**src/rtl/fifo_round_robin_writer.sv**
```systemverilog
// fifo_round_robin_writer
//   Round-robin arbiter that shares the write port of a single-clock FIFO
//   between NUM_REQUESTERS valid/ready sources. The winning word is written
//   to the FIFO through registered write_enable/data_in one cycle after the
//   accept. Grants are throttled from full/almost_full so that a write is
//   never presented to a full FIFO, counting the write still in flight.
//   Optional packet locking is enabled by defining FIFO_ARB_PACKET_EN: once a
//   source wins with req_last=0 it keeps the port until it sends req_last=1.
module fifo_round_robin_writer #(
  parameter int NUM_REQUESTERS  = 4,
  parameter int LOG2_OF_NUM_REQ = 2,
  parameter int DATA_WIDTH      = 8
) (
  input  logic                                 clock,
  input  logic                                 reset,
  input  logic [NUM_REQUESTERS-1:0]            req_valid,
  input  logic [NUM_REQUESTERS*DATA_WIDTH-1:0] req_data,
  input  logic [NUM_REQUESTERS-1:0]            req_last,
  output logic [NUM_REQUESTERS-1:0]            req_ready,
  input  logic                                 fifo_full,
  input  logic                                 fifo_almost_full,
  output logic                                 fifo_write_enable,
  output logic [DATA_WIDTH-1:0]                fifo_data_in,
  output logic [LOG2_OF_NUM_REQ-1:0]           grant_index,
  output logic [31:0]                          stall_count
);

  // One extra bit so pointer + offset can exceed NUM_REQUESTERS-1 before wrap.
  localparam int SUM_W = LOG2_OF_NUM_REQ + 1;

  logic [LOG2_OF_NUM_REQ-1:0] ptr_q;
  logic [LOG2_OF_NUM_REQ-1:0] ptr_d;
  logic                       we_q;
  logic [DATA_WIDTH-1:0]      data_q;
  logic [LOG2_OF_NUM_REQ-1:0] grant_q;
  logic [31:0]                stall_q;
  logic [31:0]                stall_d;

  logic [DATA_WIDTH-1:0]      req_word [NUM_REQUESTERS];
  logic                       scan_found;
  logic [LOG2_OF_NUM_REQ-1:0] scan_win;
  logic [SUM_W-1:0]           scan_sum;
  logic [LOG2_OF_NUM_REQ-1:0] scan_idx;
  logic                       found;
  logic [LOG2_OF_NUM_REQ-1:0] win_idx;
  logic                       accept_ok;
  logic                       accept;

  // Unpack the flat data bus into one word per source.
  for (genvar gi = 0; gi < NUM_REQUESTERS; gi++) begin : g_word
    assign req_word[gi] = req_data[gi*DATA_WIDTH +: DATA_WIDTH];
  end

  // Circular scan starting at the priority pointer; first valid source wins.
  always_comb begin
    scan_found = 1'b0;
    scan_win   = '0;
    scan_sum   = '0;
    scan_idx   = '0;
    for (int k = 0; k < NUM_REQUESTERS; k++) begin
      scan_sum = {1'b0, ptr_q} + SUM_W'(k);
      if (scan_sum >= SUM_W'(NUM_REQUESTERS)) begin
        scan_sum = scan_sum - SUM_W'(NUM_REQUESTERS);
      end
      scan_idx = scan_sum[LOG2_OF_NUM_REQ-1:0];
      if (!scan_found && req_valid[scan_idx]) begin
        scan_found = 1'b1;
        scan_win   = scan_idx;
      end
    end
  end

`ifdef FIFO_ARB_PACKET_EN
  typedef enum logic {IDLE, LOCKED} state_t;

  state_t                     state_q;
  logic [LOG2_OF_NUM_REQ-1:0] locked_q;

  // While a packet is open only its owner may be granted.
  assign found   = (state_q == LOCKED) ? req_valid[locked_q] : scan_found;
  assign win_idx = (state_q == LOCKED) ? locked_q : scan_win;
`else
  // Word-granular arbitration: packet boundaries are irrelevant.
  logic unused_last;
  assign unused_last = ^req_last;
  assign found       = scan_found;
  assign win_idx     = scan_win;
`endif

  // A write already in flight into an almost-full FIFO fills it, so hold off.
  assign accept_ok = ~fifo_full & ~(fifo_almost_full & we_q);
  assign accept    = ~reset & found & accept_ok;

  // Ready goes only to the winner, and only when the FIFO can take the word.
  for (genvar gi = 0; gi < NUM_REQUESTERS; gi++) begin : g_ready
    assign req_ready[gi] = accept & (win_idx == LOG2_OF_NUM_REQ'(gi));
  end

  // Next priority pointer and saturating stall counter.
  always_comb begin
    ptr_d = (win_idx == LOG2_OF_NUM_REQ'(NUM_REQUESTERS - 1)) ? '0 : win_idx + 1'b1;
    stall_d = stall_q;
    if ((|req_valid) && !accept && (stall_q != 32'hFFFF_FFFF)) begin
      stall_d = stall_q + 32'd1;
    end
  end

  // Registered FIFO write port, pointer rotation, stall counting and packet FSM.
  always_ff @(posedge clock) begin
    if (reset) begin
      ptr_q    <= '0;
      we_q     <= 1'b0;
      data_q   <= '0;
      grant_q  <= '0;
      stall_q  <= '0;
`ifdef FIFO_ARB_PACKET_EN
      state_q  <= IDLE;
      locked_q <= '0;
`endif
    end else begin
      we_q    <= accept;
      stall_q <= stall_d;
      if (accept) begin
        data_q  <= req_word[win_idx];
        grant_q <= win_idx;
        ptr_q   <= ptr_d;
      end
`ifdef FIFO_ARB_PACKET_EN
      if (accept) begin
        case (state_q)
          IDLE: begin
            if (!req_last[win_idx]) begin
              state_q  <= LOCKED;
              locked_q <= win_idx;
            end
          end
          LOCKED: begin
            if (req_last[win_idx]) begin
              state_q <= IDLE;
            end
          end
          default: state_q <= IDLE;
        endcase
      end
`endif
    end
  end

  assign fifo_write_enable = we_q;
  assign fifo_data_in      = data_q;
  assign grant_index       = grant_q;
  assign stall_count       = stall_q;

endmodule

```
**config.mk**
```make
export PLATFORM = asap7
export DESIGN_NAME = fifo_round_robin_writer
export DESIGN_NICKNAME = d
export VERILOG_FILES = /design/src/rtl/fifo_round_robin_writer.sv
export SDC_FILE = /design/constraint.sdc
export NUM_CORES = 1
export LEC_CHECK = 0
export BUFFER_PORTS_ARGS = -buffer_cell BUFx2_ASAP7_75t_R
export CAP_MARGIN = 20
export CELL_PAD_IN_SITES_DETAIL_PLACEMENT = 2
export CELL_PAD_IN_SITES_GLOBAL_PLACEMENT = 2
export CORE_MARGIN = 1.5
export CORE_UTILIZATION = 33
export CORNER = BC
export DETAILED_ROUTE_END_ITERATION = 8
export PLACE_DENSITY_LB_ADDON = 0.1
export SLEW_MARGIN = 40
export SYNTH_ARGS = -nofsm -noshare
export SYNTH_HDL_FRONTEND = slang
export SYNTH_SLANG_ARGS = --single-unit
```
**constraint.sdc**
```tcl
# times in ps, capacitances in fF
create_clock -name clock -period 290 [get_ports clock]
set_clock_uncertainty 5 [all_clocks]
set_input_delay 29 -clock clock [delete_from_list [all_inputs] [get_ports clock]]
set_output_delay 29 -clock clock [all_outputs]
set_load 0.5 [all_outputs]
```
# Yosys cells after proc, flatten, opt, wreduce, memory -nomap -nowiden
# Index checks and enable logic that the tools add are counted.
# classes
add_sub_neg	9
magnitude_cmp	9
eq_ne	4
muxes	24
bitwise	12
n_reduce_logical	11
# op_table
op	n
$add 32x1->32 const B	1
$ne 32x32->1 const B	1
$mux 2	9
$bmux 8 s2	1
$mux 8	2
$ge 3x3->1 const B	4
$lt 2x3->1 const B	4
$and 1x1->1	8
$bmux 1 s2	4
$mux 1	8
$sub 2x1->2 const B	4
$add 2x2->3 const B	2
$logic_and 1x1->1	5
$eq 2x2->1 const B	2
$logic_not 1->1	4
$reduce_or 4->1	1
$add 2x1->3 const B	1
$ge 2x3->1 const B	1
$not 1->1	3
$not 2->3	1
$add 2x1->2 const B	1
$eq 2x1->1 const B	1
$logic_not 2->1	1
# totals
reg_bits	45

# Longest topological paths before layout
# Gate-level depths: netlist of the first run.
# depth
ltp_word	19
mapped_depth	8
mapped_depth_nobuf	7

# Worst setup path after synthesis of the first run
# No wires, ideal clock.
# synth_timing
kind	register to register
startpoint	register stall_q[2] (netlist: stall_count[2])
endpoint	register stall_q[6] (netlist: stall_count[6])
setup_ps	15.2
arrival_ps	223.6
t_required_ps	269.8
path_slack_ps	46.1
path_stages_with_launch	9
n_path_buf	3
cell_sequence	DFFHQNx1 OR5x1 BUFx3 OR4x2 OA211x2 BUFx6f BUFx6f NAND3x1 AND3x2
# synth_via
elab_chain_len	2
elab_cells_between_ends	3
classes_between	1 x add/sub; 1 x eq/ne; 1 x reduce/logical
# synth_rtl
element	line	text
from (decl)	36	logic [31:0] stall_q;
from (signal assigned)	122	stall_q <= stall_d;
parallel branches: the longest is 2 deep, another holds $add 32x1->32	--	
# Several ways; the timed one is not identified.
# A chain may end at the register's enable or synchronous reset.

# Final worst setup path of the first run
# layout_timing
startpoint	register ptr_q[0]
endpoint	output port req_ready[1]
# layout_via
elab_chain_len	17
elab_cells_between_ends	41
classes_between	7 x add/sub; 4 x order compare; 1 x eq/ne; 20 x mux; 3 x bitwise; 6 x reduce/logical
# layout_rtl
element	line	text
from (decl)	31	logic [LOG2_OF_NUM_REQ-1:0] ptr_q;
from (signal assigned)	126	ptr_q <= ptr_d;
parallel branches: the longest is 16 deep, another holds $add 2x1->3	--	
$and 1x1->1 (*)	96	assign req_ready[gi] = accept & (win_idx == LOG2_OF_NUM_REQ'(gi));
to (decl)	19	output logic [NUM_REQUESTERS-1:0] req_ready,
# Mark *: on every way between the ends. The select of a mux whose other input is x is not followed.

==> impl_metrics.xml, run 1 <==
<?xml version="1.0" encoding="UTF-8"?>
<metrics>
  <group name="status">
    <metric name="outcome" unit="">finished, final reports clean</metric>
  </group>
  <group name="drt">
    <metric name="total_via_count_in_the_routed_design" unit="">3133</metric>
    <metric name="drtIter0Drc" unit="">39</metric>
    <metric name="drc" unit="">0</metric>
    <metric name="number_of_antenna_violating_nets_in_the_routed_design" unit="">0</metric>
    <metric name="totalWireLength" unit="um">994</metric>
    <metric name="route.detailed.wl_per_inst" unit="um">2.04</metric>
    <metric name="detailedRoute.firstPassIterationCount" unit="">3</metric>
    <metric name="detail_route.vias_per_cell" unit="">6.42</metric>
  </group>
  <group name="sta">
    <metric name="max_freq" unit="GHz">3.63</metric>
    <metric name="worst_pin_slew" unit="ps">96.6</metric>
    <metric name="finalHoldViolations" unit="">0</metric>
    <metric name="finalSetupViolations" unit="">0</metric>
    <metric name="finalCritPeriodShare" unit="">0.950</metric>
    <metric name="final_period_minus_worst_setup_slack" unit="ps">275</metric>
    <metric name="setup_total_negative_slack" unit="ps">0</metric>
    <metric name="timing.final.max_slew_violations" unit="">0</metric>
    <metric name="relSlewSlack" unit="">0.698</metric>
    <metric name="rsz0062_at_grt" unit="">false</metric>
  </group>
  <group name="cts">
    <metric name="clkSinkCount" unit="">45</metric>
    <metric name="number_of_gates_given_a_new_drive_strength_after_cts" unit="">0</metric>
    <metric name="clock_tree_from_tritoncts" unit="">built</metric>
    <metric name="clk_pin_slew_worst_paths" unit="ps">18</metric>
    <metric name="clockRootBuffer" unit="">BUFx4_ASAP7_75t_R</metric>
    <metric name="ctsHtreeMaxLevel" unit="">2</metric>
    <metric name="tritoncts.num_buffers" unit="">5</metric>
    <metric name="cts_buffer_depth" unit="">2</metric>
    <metric name="postCtsSetupRepairBufs" unit="">0</metric>
    <metric name="cts_hold_buf" unit="">0</metric>
    <metric name="clock_latency" unit="ps">43</metric>
  </group>
  <group name="global_route">
    <metric name="grt_max_degree" unit="">25</metric>
    <metric name="grt_pass1_vias" unit="">3247</metric>
    <metric name="gr-usage-all-layers" unit="">0.0624</metric>
    <metric name="first_pass_grt_wire_length" unit="um">1600</metric>
    <metric name="grt_overflow" unit="">0</metric>
  </group>
  <group name="setup_path">
    <metric name="max_stage_delay" unit="ps">53</metric>
    <metric name="critical-path-slowest-cell" unit="">DFFHQNx1_ASAP7_75t_R</metric>
    <metric name="setup.worst_path.end_class" unit="">output pin</metric>
    <metric name="path_max_fanout" unit="">19</metric>
    <metric name="critical_path_launch_point_type" unit="">flop</metric>
    <metric name="crit_type" unit="">flop to output pin</metric>
    <metric name="cp.required" unit="ps">256</metric>
    <metric name="sequence_of_cells_on_the_critical_path" unit="">NAND2x1 &gt; OA211x2 &gt; OAI21x1 &gt; OR3x1 &gt; INVx1 &gt; BUFx2</metric>
    <metric name="cp.arrival" unit="ps">241</metric>
  </group>
  <group name="pwr">
    <metric name="intPower" unit="mW">0.352</metric>
    <metric name="max_vdd_drop" unit="V">0.00363</metric>
    <metric name="power_switching_share" unit="">0.270</metric>
    <metric name="power.sequential.fraction" unit="">0.523</metric>
    <metric name="power.leakage" unit="nW">28.9</metric>
    <metric name="total_switching_power" unit="mW">0.130</metric>
    <metric name="power.clock.fraction" unit="">0.266</metric>
    <metric name="power_per_cell_area" unit="nW/um^2">10000</metric>
    <metric name="share_comb_of_total_power" unit="">0.211</metric>
  </group>
  <group name="final_layout">
    <metric name="post_layout_nonfiller_instances" unit="">488</metric>
    <metric name="drive_gt1_frac" unit="">0.392</metric>
    <metric name="area_growth_syn_to_layout" unit="%">20.8</metric>
    <metric name="fill_cell_count" unit="">788</metric>
    <metric name="n_antenna_cell" unit="">0</metric>
    <metric name="finish.net_count" unit="">452</metric>
  </group>
  <group name="logic_synthesis">
    <metric name="synth_top_area_cell" unit="">DFFHQNx1_ASAP7_75t_R</metric>
    <metric name="ys.flop_type" unit="">DFFHQNx1_ASAP7_75t_R</metric>
    <metric name="synth_cells" unit="">325</metric>
    <metric name="synth.cells.most_frequent" unit="">INVx1_ASAP7_75t_R (63), DFFHQNx1_ASAP7_75t_R (45), AO21x1_ASAP7_75t_R (30), OA211x2_ASAP7_75t_R (24), AND3x1_ASAP7_75t_R (18)</metric>
    <metric name="unique_masters_post_synth" unit="">34</metric>
    <metric name="synthesis.yosys.warnings" unit="">1</metric>
    <metric name="async_flop_share" unit="">0</metric>
    <metric name="share_of_synthesized_area_occupied_by_flip_flops_and_latches" unit="">0.329</metric>
    <metric name="netlist_area" unit="sq um">39.9</metric>
    <metric name="mappedNetlistNets" unit="">369</metric>
    <metric name="post-synth-top-count-cell" unit="">INVx1_ASAP7_75t_R</metric>
    <metric name="synth_area_leaders" unit="">DFFHQNx1_ASAP7_75t_R (33%), OA211x2_ASAP7_75t_R (7.0%), INVx1_ASAP7_75t_R (6.9%)</metric>
    <metric name="ys_ff_latch" unit="">45</metric>
    <metric name="synth.avg_cell_area" unit="sq um">0.123</metric>
    <metric name="netlist.area_leader.share" unit="">0.329</metric>
  </group>
  <group name="floorplan">
    <metric name="die_area" unit="sq um">196</metric>
    <metric name="core-area" unit="sq um">118</metric>
    <metric name="pin_count" unit="">91</metric>
    <metric name="die_height" unit="um">14.0</metric>
    <metric name="start_util" unit="">0.337</metric>
    <metric name="floorplan.die.width" unit="um">14.0</metric>
    <metric name="floorplan.rows" unit="">40</metric>
  </group>
  <group name="placement">
    <metric name="post-dp-hpwl" unit="um">808</metric>
    <metric name="routabilityCongestion" unit="">0.524</metric>
    <metric name="portBuffers" unit="">86</metric>
    <metric name="placed_cells" unit="">481</metric>
  </group>
  <group name="hold_path">
    <metric name="hold_class" unit="">input port to flop</metric>
  </group>
  <group name="flow_run">
    <metric name="max-cap-violations" unit="">0</metric>
  </group>
</metrics>
==> cell usage in the layout (no fill, tap or decap), types with 7 or more instances in the layout <==
cell type / Yosys / final
BUFx2_ASAP7_75t_R: 10 / 87
INVx1_ASAP7_75t_R: 63 / 63
AOI21x1_ASAP7_75t_R: 10 / 10
OA211x2_ASAP7_75t_R: 24 / 24
AO21x1_ASAP7_75t_R: 30 / 30
AO221x1_ASAP7_75t_R: 9 / 9
NOR2x1_ASAP7_75t_R: 9 / 9
OR3x1_ASAP7_75t_R: 16 / 16
OR2x2_ASAP7_75t_R: 7 / 7
NOR3x1_ASAP7_75t_R: 9 / 9
AND3x1_ASAP7_75t_R: 18 / 18
NAND2x1_ASAP7_75t_R: 9 / 9
DFFHQNx1_ASAP7_75t_R: 45 / 45
==> worst paths after layout <==
| path | slack (ps) | cells past startpoint | endpoint | startpoint |
|---|---|---|---|---|
| worst max-delay path | 15 | 6 | req_ready[1] | ptr_q[0] |
| worst min-delay path | 8 | 3 | fifo_data_in[7] | req_data[23] |
| worst max register to register | 37 | 6 | stall_count[27] | stall_count[7] |
| worst min register to register | 34 | 1 | stall_count[4] | stall_count[4] |
==> per-stage QoR <==
| step | total power, mW | setup slack [ps] | cell area (sq um) | hold WS [ps] | utilization |
|---|---|---|---|---|---|
| 6_report | 0.482 | 14.6 | 48.2 | 7.60 | 0.407 |
| 5_1_grt | 0.499 | 3.10 | 48.2 | 5.60 | 0.407 |
| 4_1_cts | 0.488 | 8.47 | 48.2 | 6.95 | 0.407 |
| 3_5_place_dp | 0.364 | 32.8 | 47.5 | 33.8 | 0.401 |
| 3_3_place_gp | 0.364 | 33.9 | 47.5 | 33.7 | 0.401 |
| 2_1_floorplan | 0.339 | 46.1 | 39.9 | 31.7 | - |
==> flip-flops by register name, summed over array words and instances (netlist names) <==
signal / count
fifo_write_enable: 1
ptr_q: 2
fifo_data_in: 8
stall_count: 32
grant_index: 2
==> worst max-delay path: cells and delay by family, from the launching register on <==
kind                   cells  cell delay, ps
buffers and inverters      2              18
DFF                        1              53
and+or+nand+nor            2              31
AOI/OAI and AO/OA          2              93
==> cells by family (layout without fill, tap and decap cells) <==
kind of cell	Yosys count	after routing	synth area share
AND/OR/NAND/NOR	103	103	0.266
AO/OA/AOI/OAI	93	93	0.280
buffers and inverters	82	165	0.117
flip-flops	45	45	0.329
XOR/XNOR	2	2	0.00841
==> power by group through the flow <==
| stage | registers, mW | logic [mW] | clock network, mW |
|---|---|---|---|
| after floorplan | 0.260 | 0.0789 | 0 |
| after global placement | 0.261 | 0.103 | 0 |
| after detailed placement | 0.261 | 0.103 | 0 |
| after CTS | 0.252 | 0.104 | 0.132 |
| after global routing | 0.253 | 0.108 | 0.138 |
| final | 0.252 | 0.102 | 0.128 |
==> routing by layer <==
| metal | vias to the layer above | track usage | routed length (um) |
|---|---|---|---|
| M1 | 1300 | - | - |
| M2 | 1677 | 0.126 | 397 |
| M3 | 121 | 0.122 | 463 |
| M4 | 35 | 0.0393 | 100 |
| M5 | 0 | 0.0188 | 33 |
| M6 | 0 | 0 | 0 |
| M7 | - | 0 | 0 |
==> area by class of cell <==
cell class | count | area, sq um | area share
Multi-Input combinational cell | 198 | 22.1 | 0.459
Clock buffer | 7 | 0.700 | 0.0145
Inverter | 64 | 2.81 | 0.0584
Tap cell | 80 | 2.33 | 0.0484
Timing Repair Buffer | 94 | 7.09 | 0.147
Sequential cell | 45 | 13.1 | 0.272
No activity file was read; power rests on OpenSTA's default activity.
==> run 2: changes to the inputs <==
Settings changed: SETUP_SLACK_MARGIN set to 20.0.
==> run 2 against run 1 <==
Die area is the same. Sequential power about the same. Sequential share of layout area hardly changed. Non-clock buffer count rose by 1. Total power grew 0.12%. Global-route usage stayed put. Routed wire length stayed put. Critical endpoint is now stall_count[28]. Flip-flop and latch count unchanged. Register-to-register slack barely moved. First-iteration DRC count grew 26%.
==> impl_metrics.xml, run 2 (synthesized netlist as in run 1, its figures left out) <==
<?xml version="1.0" encoding="UTF-8"?>
<metrics>
  <group name="status">
    <metric name="outcome" unit="">finished, final reports clean</metric>
  </group>
  <group name="pwr">
    <metric name="power.clock.fraction" unit="">0.266</metric>
    <metric name="share_comb_of_total_power" unit="">0.212</metric>
    <metric name="power.leakage" unit="nW">29.0</metric>
    <metric name="max_vdd_drop" unit="V">0.00363</metric>
    <metric name="power_per_cell_area" unit="nW/um^2">10000</metric>
    <metric name="power_switching_share" unit="">0.269</metric>
    <metric name="intPower" unit="mW">0.353</metric>
    <metric name="power.sequential.fraction" unit="">0.522</metric>
    <metric name="total_switching_power" unit="mW">0.130</metric>
    <metric name="total_power" unit="mW">0.483</metric>
  </group>
  <group name="hold_path">
    <metric name="hold_class" unit="">input port to flop</metric>
    <metric name="hold-path-endpoint" unit="">fifo_data_in[7]</metric>
    <metric name="number_of_stages_on_the_worst_hold_path" unit="">3</metric>
    <metric name="hold_start" unit="">req_data[23]</metric>
  </group>
  <group name="floorplan">
    <metric name="floorplan.die.width" unit="um">14.0</metric>
    <metric name="pin_count" unit="">91</metric>
    <metric name="die_height" unit="um">14.0</metric>
    <metric name="start_util" unit="">0.337</metric>
    <metric name="core-area" unit="sq um">118</metric>
    <metric name="floorplan.rows" unit="">40</metric>
    <metric name="die_area" unit="sq um">196</metric>
  </group>
  <group name="cts">
    <metric name="ctsHtreeMaxLevel" unit="">2</metric>
    <metric name="clock_tree_from_tritoncts" unit="">built</metric>
    <metric name="tritoncts.num_buffers" unit="">5</metric>
    <metric name="clock_latency" unit="ps">43</metric>
    <metric name="clk_pin_slew_worst_paths" unit="ps">19</metric>
    <metric name="number_of_gates_given_a_new_drive_strength_after_cts" unit="">0</metric>
    <metric name="cts_buffer_depth" unit="">2</metric>
    <metric name="clockRootBuffer" unit="">BUFx4_ASAP7_75t_R</metric>
    <metric name="clkSinkCount" unit="">45</metric>
  </group>
  <group name="sta">
    <metric name="finalCritPeriodShare" unit="">0.874</metric>
    <metric name="max_freq" unit="GHz">3.95</metric>
    <metric name="timing.final.max_slew_violations" unit="">0</metric>
    <metric name="worst_pin_slew" unit="ps">88.4</metric>
    <metric name="finalSetupViolations" unit="">0</metric>
    <metric name="final_period_minus_worst_setup_slack" unit="ps">253</metric>
    <metric name="fin_hold_ws" unit="ps">7.69</metric>
    <metric name="relSlewSlack" unit="">0.724</metric>
    <metric name="finalWorstSetupSlack" unit="ps">36.6</metric>
    <metric name="rsz0062_at_grt" unit="">false</metric>
    <metric name="setup_total_negative_slack" unit="ps">0</metric>
    <metric name="finalHoldViolations" unit="">0</metric>
  </group>
  <group name="global_route">
    <metric name="gr-usage-all-layers" unit="">0.0624</metric>
    <metric name="grt_pass1_vias" unit="">3256</metric>
    <metric name="grt_overflow" unit="">0</metric>
    <metric name="first_pass_grt_wire_length" unit="um">1600</metric>
    <metric name="grt_max_degree" unit="">25</metric>
  </group>
  <group name="setup_path">
    <metric name="ff2ff_path_depth" unit="">6</metric>
    <metric name="r2r_end" unit="">stall_count[28]</metric>
    <metric name="r2r_slack" unit="ps">37</metric>
    <metric name="critical_path_launch_point_type" unit="">flop</metric>
    <metric name="max_stage_delay" unit="ps">47</metric>
    <metric name="cp.required" unit="ps">320</metric>
    <metric name="critical-path-slowest-cell" unit="">DFFHQNx1_ASAP7_75t_R</metric>
    <metric name="cp.arrival" unit="ps">284</metric>
    <metric name="path_max_fanout" unit="">15</metric>
    <metric name="setup.worst_path.end_class" unit="">flop</metric>
    <metric name="crit_type" unit="">flop to flop</metric>
    <metric name="r2r_start" unit="">stall_count[7]</metric>
    <metric name="sequence_of_cells_on_the_critical_path" unit="">OR5x1 &gt; OR4x2 &gt; OA211x2 &gt; BUFx6f &gt; NAND3x1 &gt; AND3x2</metric>
  </group>
  <group name="placement">
    <metric name="portBuffers" unit="">86</metric>
    <metric name="dp_worst_setup_slack" unit="ps">32.8</metric>
    <metric name="routabilityCongestion" unit="">0.524</metric>
    <metric name="placed_area" unit="sq um">47.5</metric>
    <metric name="placed_cells" unit="">481</metric>
    <metric name="post-dp-hpwl" unit="um">808</metric>
  </group>
  <group name="final_layout">
    <metric name="final_cell_mix" unit="">BUFx2_ASAP7_75t_R (87), INVx1_ASAP7_75t_R (63), DFFHQNx1_ASAP7_75t_R (45)</metric>
    <metric name="flip_flop_count_of_the_largest_register_after_layout" unit="">32</metric>
    <metric name="finish.net_count" unit="">453</metric>
    <metric name="layout.cells.most_common" unit="">BUFx2_ASAP7_75t_R</metric>
    <metric name="post-route-cell-area" unit="sq um">48.2</metric>
    <metric name="post_layout_nonfiller_instances" unit="">489</metric>
    <metric name="postLayoutCoreUtil" unit="">0.408</metric>
    <metric name="area_growth_syn_to_layout" unit="%">21.0</metric>
    <metric name="fill_cell_count" unit="">789</metric>
    <metric name="n_antenna_cell" unit="">0</metric>
    <metric name="drive_gt1_frac" unit="">0.394</metric>
  </group>
  <group name="drt">
    <metric name="total_via_count_in_the_routed_design" unit="">3131</metric>
    <metric name="route.detailed.wl_per_inst" unit="um">2.03</metric>
    <metric name="number_of_antenna_violating_nets_in_the_routed_design" unit="">0</metric>
    <metric name="detail_route.vias_per_cell" unit="">6.40</metric>
    <metric name="drtIter0Drc" unit="">49</metric>
    <metric name="totalWireLength" unit="um">994</metric>
    <metric name="detailedRoute.firstPassIterationCount" unit="">3</metric>
    <metric name="drc" unit="">0</metric>
  </group>
  <group name="flow_run">
    <metric name="max-cap-violations" unit="">0</metric>
  </group>
</metrics>
run 2: cell types whose count changed in the layout (fill, tap and decap cells not counted):
cell               change
BUFx3_ASAP7_75t_R      +1
run 2: cell type report:
cell class                 instances  area [sq um]  share of cell area
multi-input combinational        198          22.1               0.458
sequential                        45          13.1               0.272
timing repair buffer              95          7.17               0.149
inverter                          64          2.81              0.0583
tap                               80          2.33              0.0484
clock buffer                       7         0.700              0.0145
run 2: critical path, delay by kind of cell (launching register included):
family	cells	cell delay, ps
compound gates	1	41
buf+inv	1	26
flops	1	47
simple gates	4	123
run 2: how the worst max path moves through the flow:
stage,from,endpoint,slack [ps]
2_1_floorplan,stall_count[2],stall_count[6],46
3_3_place_gp,stall_count[7],stall_count[20],34
3_5_place_dp,stall_count[7],stall_count[20],33
4_1_cts,stall_count[7],stall_count[28],37
5_1_grt,stall_count[7],stall_count[28],29
6_report,stall_count[7],stall_count[28],37
run 2: timing repair:
item	4_1_cts	5_1_grt
setup buffers	1	0
hold endpoints to repair	0	0
hold buffers	0	0
setup endpoints to repair	3	0
run 2: power by group through the flow:
stage               clock network [mW]  registers, mW  logic (mW)
finish                           0.128          0.252       0.103
global placement                     0          0.261       0.103
global route                     0.138          0.253       0.109
floorplan                            0          0.260      0.0789
detailed placement                   0          0.261       0.103
CTS                              0.132          0.252       0.104
run 2: routing by layer:
metal,wire length [um],track usage,share of wire
M2,395,0.126,0.40
M3,464,0.122,0.47
M4,101,0.0393,0.10
M5,33,0.0188,0.033
M6,0,0,0
M7,0,0,0
==> run 3: changes to the inputs <==
==> constraint.sdc (replaced) <==
# times in ps, capacitances in fF
create_clock -name clock -period 290 [get_ports clock]
set_clock_uncertainty 5 [all_clocks]
set_input_delay 43.5 -clock clock [delete_from_list [all_inputs] [get_ports clock]]
set_output_delay 43.5 -clock clock [all_outputs]
set_load 0.5 [all_outputs]
==> run 3 against run 2 <==
Combinational power is essentially flat. Largest cell class unchanged. Critical path type is now flop to output pin. Die area is the same. Flip-flop and latch count is the same. Total power is essentially flat. Maximum frequency shrank 2.5%. Routed wire length grew 1.2%. Worst hold slack gained 14 ps. Final cell count grew 0.41%. Setup slack lost 6.6 ps.
==> impl_metrics.xml, run 3 (synthesized netlist as in run 1, its figures left out) <==
<?xml version="1.0" encoding="UTF-8"?>
<metrics>
  <group name="final_layout">
    <metric name="post-route-cell-area" unit="sq um">48.4</metric>
    <metric name="finish.net_count" unit="">454</metric>
    <metric name="area_growth_syn_to_layout" unit="%">21.3</metric>
    <metric name="layout.cells.most_common" unit="">BUFx2_ASAP7_75t_R</metric>
    <metric name="post_layout_nonfiller_instances" unit="">491</metric>
    <metric name="final_cell_mix" unit="">BUFx2_ASAP7_75t_R (89), INVx1_ASAP7_75t_R (63), DFFHQNx1_ASAP7_75t_R (45)</metric>
    <metric name="n_antenna_cell" unit="">0</metric>
    <metric name="postLayoutCoreUtil" unit="">0.408</metric>
    <metric name="flip_flop_count_of_the_largest_register_after_layout" unit="">32</metric>
    <metric name="drive_gt1_frac" unit="">0.397</metric>
  </group>
  <group name="hold_path">
    <metric name="number_of_stages_on_the_worst_hold_path" unit="">3</metric>
    <metric name="hold_class" unit="">input port to flop</metric>
    <metric name="hold_start" unit="">req_data[17]</metric>
  </group>
  <group name="drt">
    <metric name="routed-wl-m3" unit="um">462</metric>
    <metric name="wl_m2" unit="um">405</metric>
    <metric name="total_via_count_in_the_routed_design" unit="">3178</metric>
    <metric name="totalWireLength" unit="um">1010</metric>
    <metric name="detailedRoute.firstPassIterationCount" unit="">4</metric>
    <metric name="route.detailed.wl_per_inst" unit="um">2.05</metric>
    <metric name="number_of_antenna_violating_nets_in_the_routed_design" unit="">0</metric>
    <metric name="wl_m4" unit="um">106</metric>
    <metric name="detail_route.vias_per_cell" unit="">6.47</metric>
    <metric name="drc" unit="">0</metric>
    <metric name="drtIter0Drc" unit="">89</metric>
  </group>
  <group name="global_route">
    <metric name="first_pass_grt_wire_length" unit="um">1600</metric>
    <metric name="gr-usage-all-layers" unit="">0.0619</metric>
    <metric name="grt_pass1_vias" unit="">3236</metric>
    <metric name="grt_max_degree" unit="">25</metric>
    <metric name="grt_overflow" unit="">0</metric>
  </group>
  <group name="sta">
    <metric name="max_freq" unit="GHz">3.85</metric>
    <metric name="timing.final.max_slew_violations" unit="">0</metric>
    <metric name="finalWorstSetupSlack" unit="ps">30.0</metric>
    <metric name="worst_pin_slew" unit="ps">88.5</metric>
    <metric name="relSlewSlack" unit="">0.723</metric>
    <metric name="finalHoldViolations" unit="">0</metric>
    <metric name="final_period_minus_worst_setup_slack" unit="ps">260</metric>
    <metric name="fin_hold_ws" unit="ps">21.9</metric>
    <metric name="finalSetupViolations" unit="">0</metric>
    <metric name="finalCritPeriodShare" unit="">0.896</metric>
    <metric name="setup_total_negative_slack" unit="ps">0</metric>
    <metric name="rsz0062_at_grt" unit="">false</metric>
  </group>
  <group name="pwr">
    <metric name="intPower" unit="mW">0.354</metric>
    <metric name="total_switching_power" unit="mW">0.129</metric>
    <metric name="total_power" unit="mW">0.483</metric>
    <metric name="power.clock.fraction" unit="">0.264</metric>
    <metric name="power_per_cell_area" unit="nW/um^2">9990</metric>
    <metric name="share_comb_of_total_power" unit="">0.214</metric>
    <metric name="max_vdd_drop" unit="V">0.00371</metric>
    <metric name="power_switching_share" unit="">0.268</metric>
    <metric name="power.leakage" unit="nW">29.1</metric>
    <metric name="power.sequential.fraction" unit="">0.522</metric>
  </group>
  <group name="placement">
    <metric name="placed_area" unit="sq um">47.6</metric>
    <metric name="post-dp-hpwl" unit="um">811</metric>
    <metric name="routabilityCongestion" unit="">0.527</metric>
    <metric name="placed_cells" unit="">483</metric>
    <metric name="dp_worst_setup_slack" unit="ps">32.7</metric>
    <metric name="portBuffers" unit="">86</metric>
  </group>
  <group name="cts">
    <metric name="postCtsSetupRepairBufs" unit="">0</metric>
    <metric name="clock_latency" unit="ps">43</metric>
    <metric name="cts_buffer_depth" unit="">2</metric>
    <metric name="clock_tree_from_tritoncts" unit="">built</metric>
    <metric name="tritoncts.num_buffers" unit="">5</metric>
    <metric name="clockRootBuffer" unit="">BUFx4_ASAP7_75t_R</metric>
    <metric name="cts_hold_buf" unit="">0</metric>
    <metric name="clkSinkCount" unit="">45</metric>
    <metric name="clk_pin_slew_worst_paths" unit="ps">20</metric>
    <metric name="number_of_gates_given_a_new_drive_strength_after_cts" unit="">0</metric>
    <metric name="ctsHtreeMaxLevel" unit="">2</metric>
  </group>
  <group name="setup_path">
    <metric name="r2r_start" unit="">stall_count[7]</metric>
    <metric name="path_max_fanout" unit="">17</metric>
    <metric name="cp.required" unit="ps">242</metric>
    <metric name="ff2ff_path_depth" unit="">6</metric>
    <metric name="cp.arrival" unit="ps">211</metric>
    <metric name="critPathLaunch" unit="">fifo_write_enable</metric>
    <metric name="cp.depth" unit="">5</metric>
    <metric name="sequence_of_cells_on_the_critical_path" unit="">OA21x2 &gt; NAND2x1 &gt; INVx1 &gt; AND3x1 &gt; BUFx2</metric>
    <metric name="worst_path_dominant_cell_family" unit="">buffers and inverters</metric>
    <metric name="critical-path-slowest-cell" unit="">DFFHQNx1_ASAP7_75t_R</metric>
    <metric name="setup.worst_path.end_class" unit="">output pin</metric>
    <metric name="worst-path-buf-inv" unit="">2</metric>
    <metric name="critical_path_launch_point_type" unit="">flop</metric>
    <metric name="crit_type" unit="">flop to output pin</metric>
    <metric name="max_stage_delay" unit="ps">46</metric>
  </group>
  <group name="floorplan">
    <metric name="floorplan.die.width" unit="um">14.0</metric>
    <metric name="die_area" unit="sq um">196</metric>
    <metric name="start_util" unit="">0.337</metric>
    <metric name="die_height" unit="um">14.0</metric>
    <metric name="pin_count" unit="">91</metric>
    <metric name="core-area" unit="sq um">118</metric>
    <metric name="floorplan.rows" unit="">40</metric>
  </group>
  <group name="status">
    <metric name="outcome" unit="">finished, final reports clean</metric>
  </group>
  <group name="flow_run">
    <metric name="max-cap-violations" unit="">0</metric>
  </group>
</metrics>
## run 3: cell types whose count changed in the layout (fill, tap and decap cells not counted), sizes merged
cell	change
BUF	+2
## run 3: final cells by class
cell class | instances | area (sq um)
flip-flops and latches | 45 | 13.1
repair buffers | 96 | 7.26
multi-input cells | 198 | 22.1
well taps | 80 | 2.33
inverters | 64 | 2.81
fillers | 785 | 70.0
clock buffers | 8 | 0.729
## run 3: final timing paths
path	end	slack [ps]
max	req_ready[3]	30
min	fifo_data_in[1]	22
max reg2reg	stall_count[28]	34
min reg2reg	stall_count[4]	34
## run 3: power groups by stage
stage	clock (mW)	combinational, mW	sequential (mW)
global route	0.137	0.110	0.252
floorplan	0	0.0789	0.260
detailed placement	0	0.105	0.261
CTS	0.131	0.105	0.252
global placement	0	0.104	0.261
finish	0.127	0.104	0.252
## run 3: worst min-delay path: stages
cell and delay (ps):
BUFx2_ASAP7_75t_R 10, AO21x1_ASAP7_75t_R 14, AO221x1_ASAP7_75t_R 15
## run 3: layer usage
metal	part of all wire	GRT usage	vias to the layer above
M5	0.031	0.0167	0
M3	0.46	0.120	121
M2	0.40	0.131	1715
M1	-	-	1305
M7	0	0	-
M4	0.11	0.0354	37
M6	0	0	0
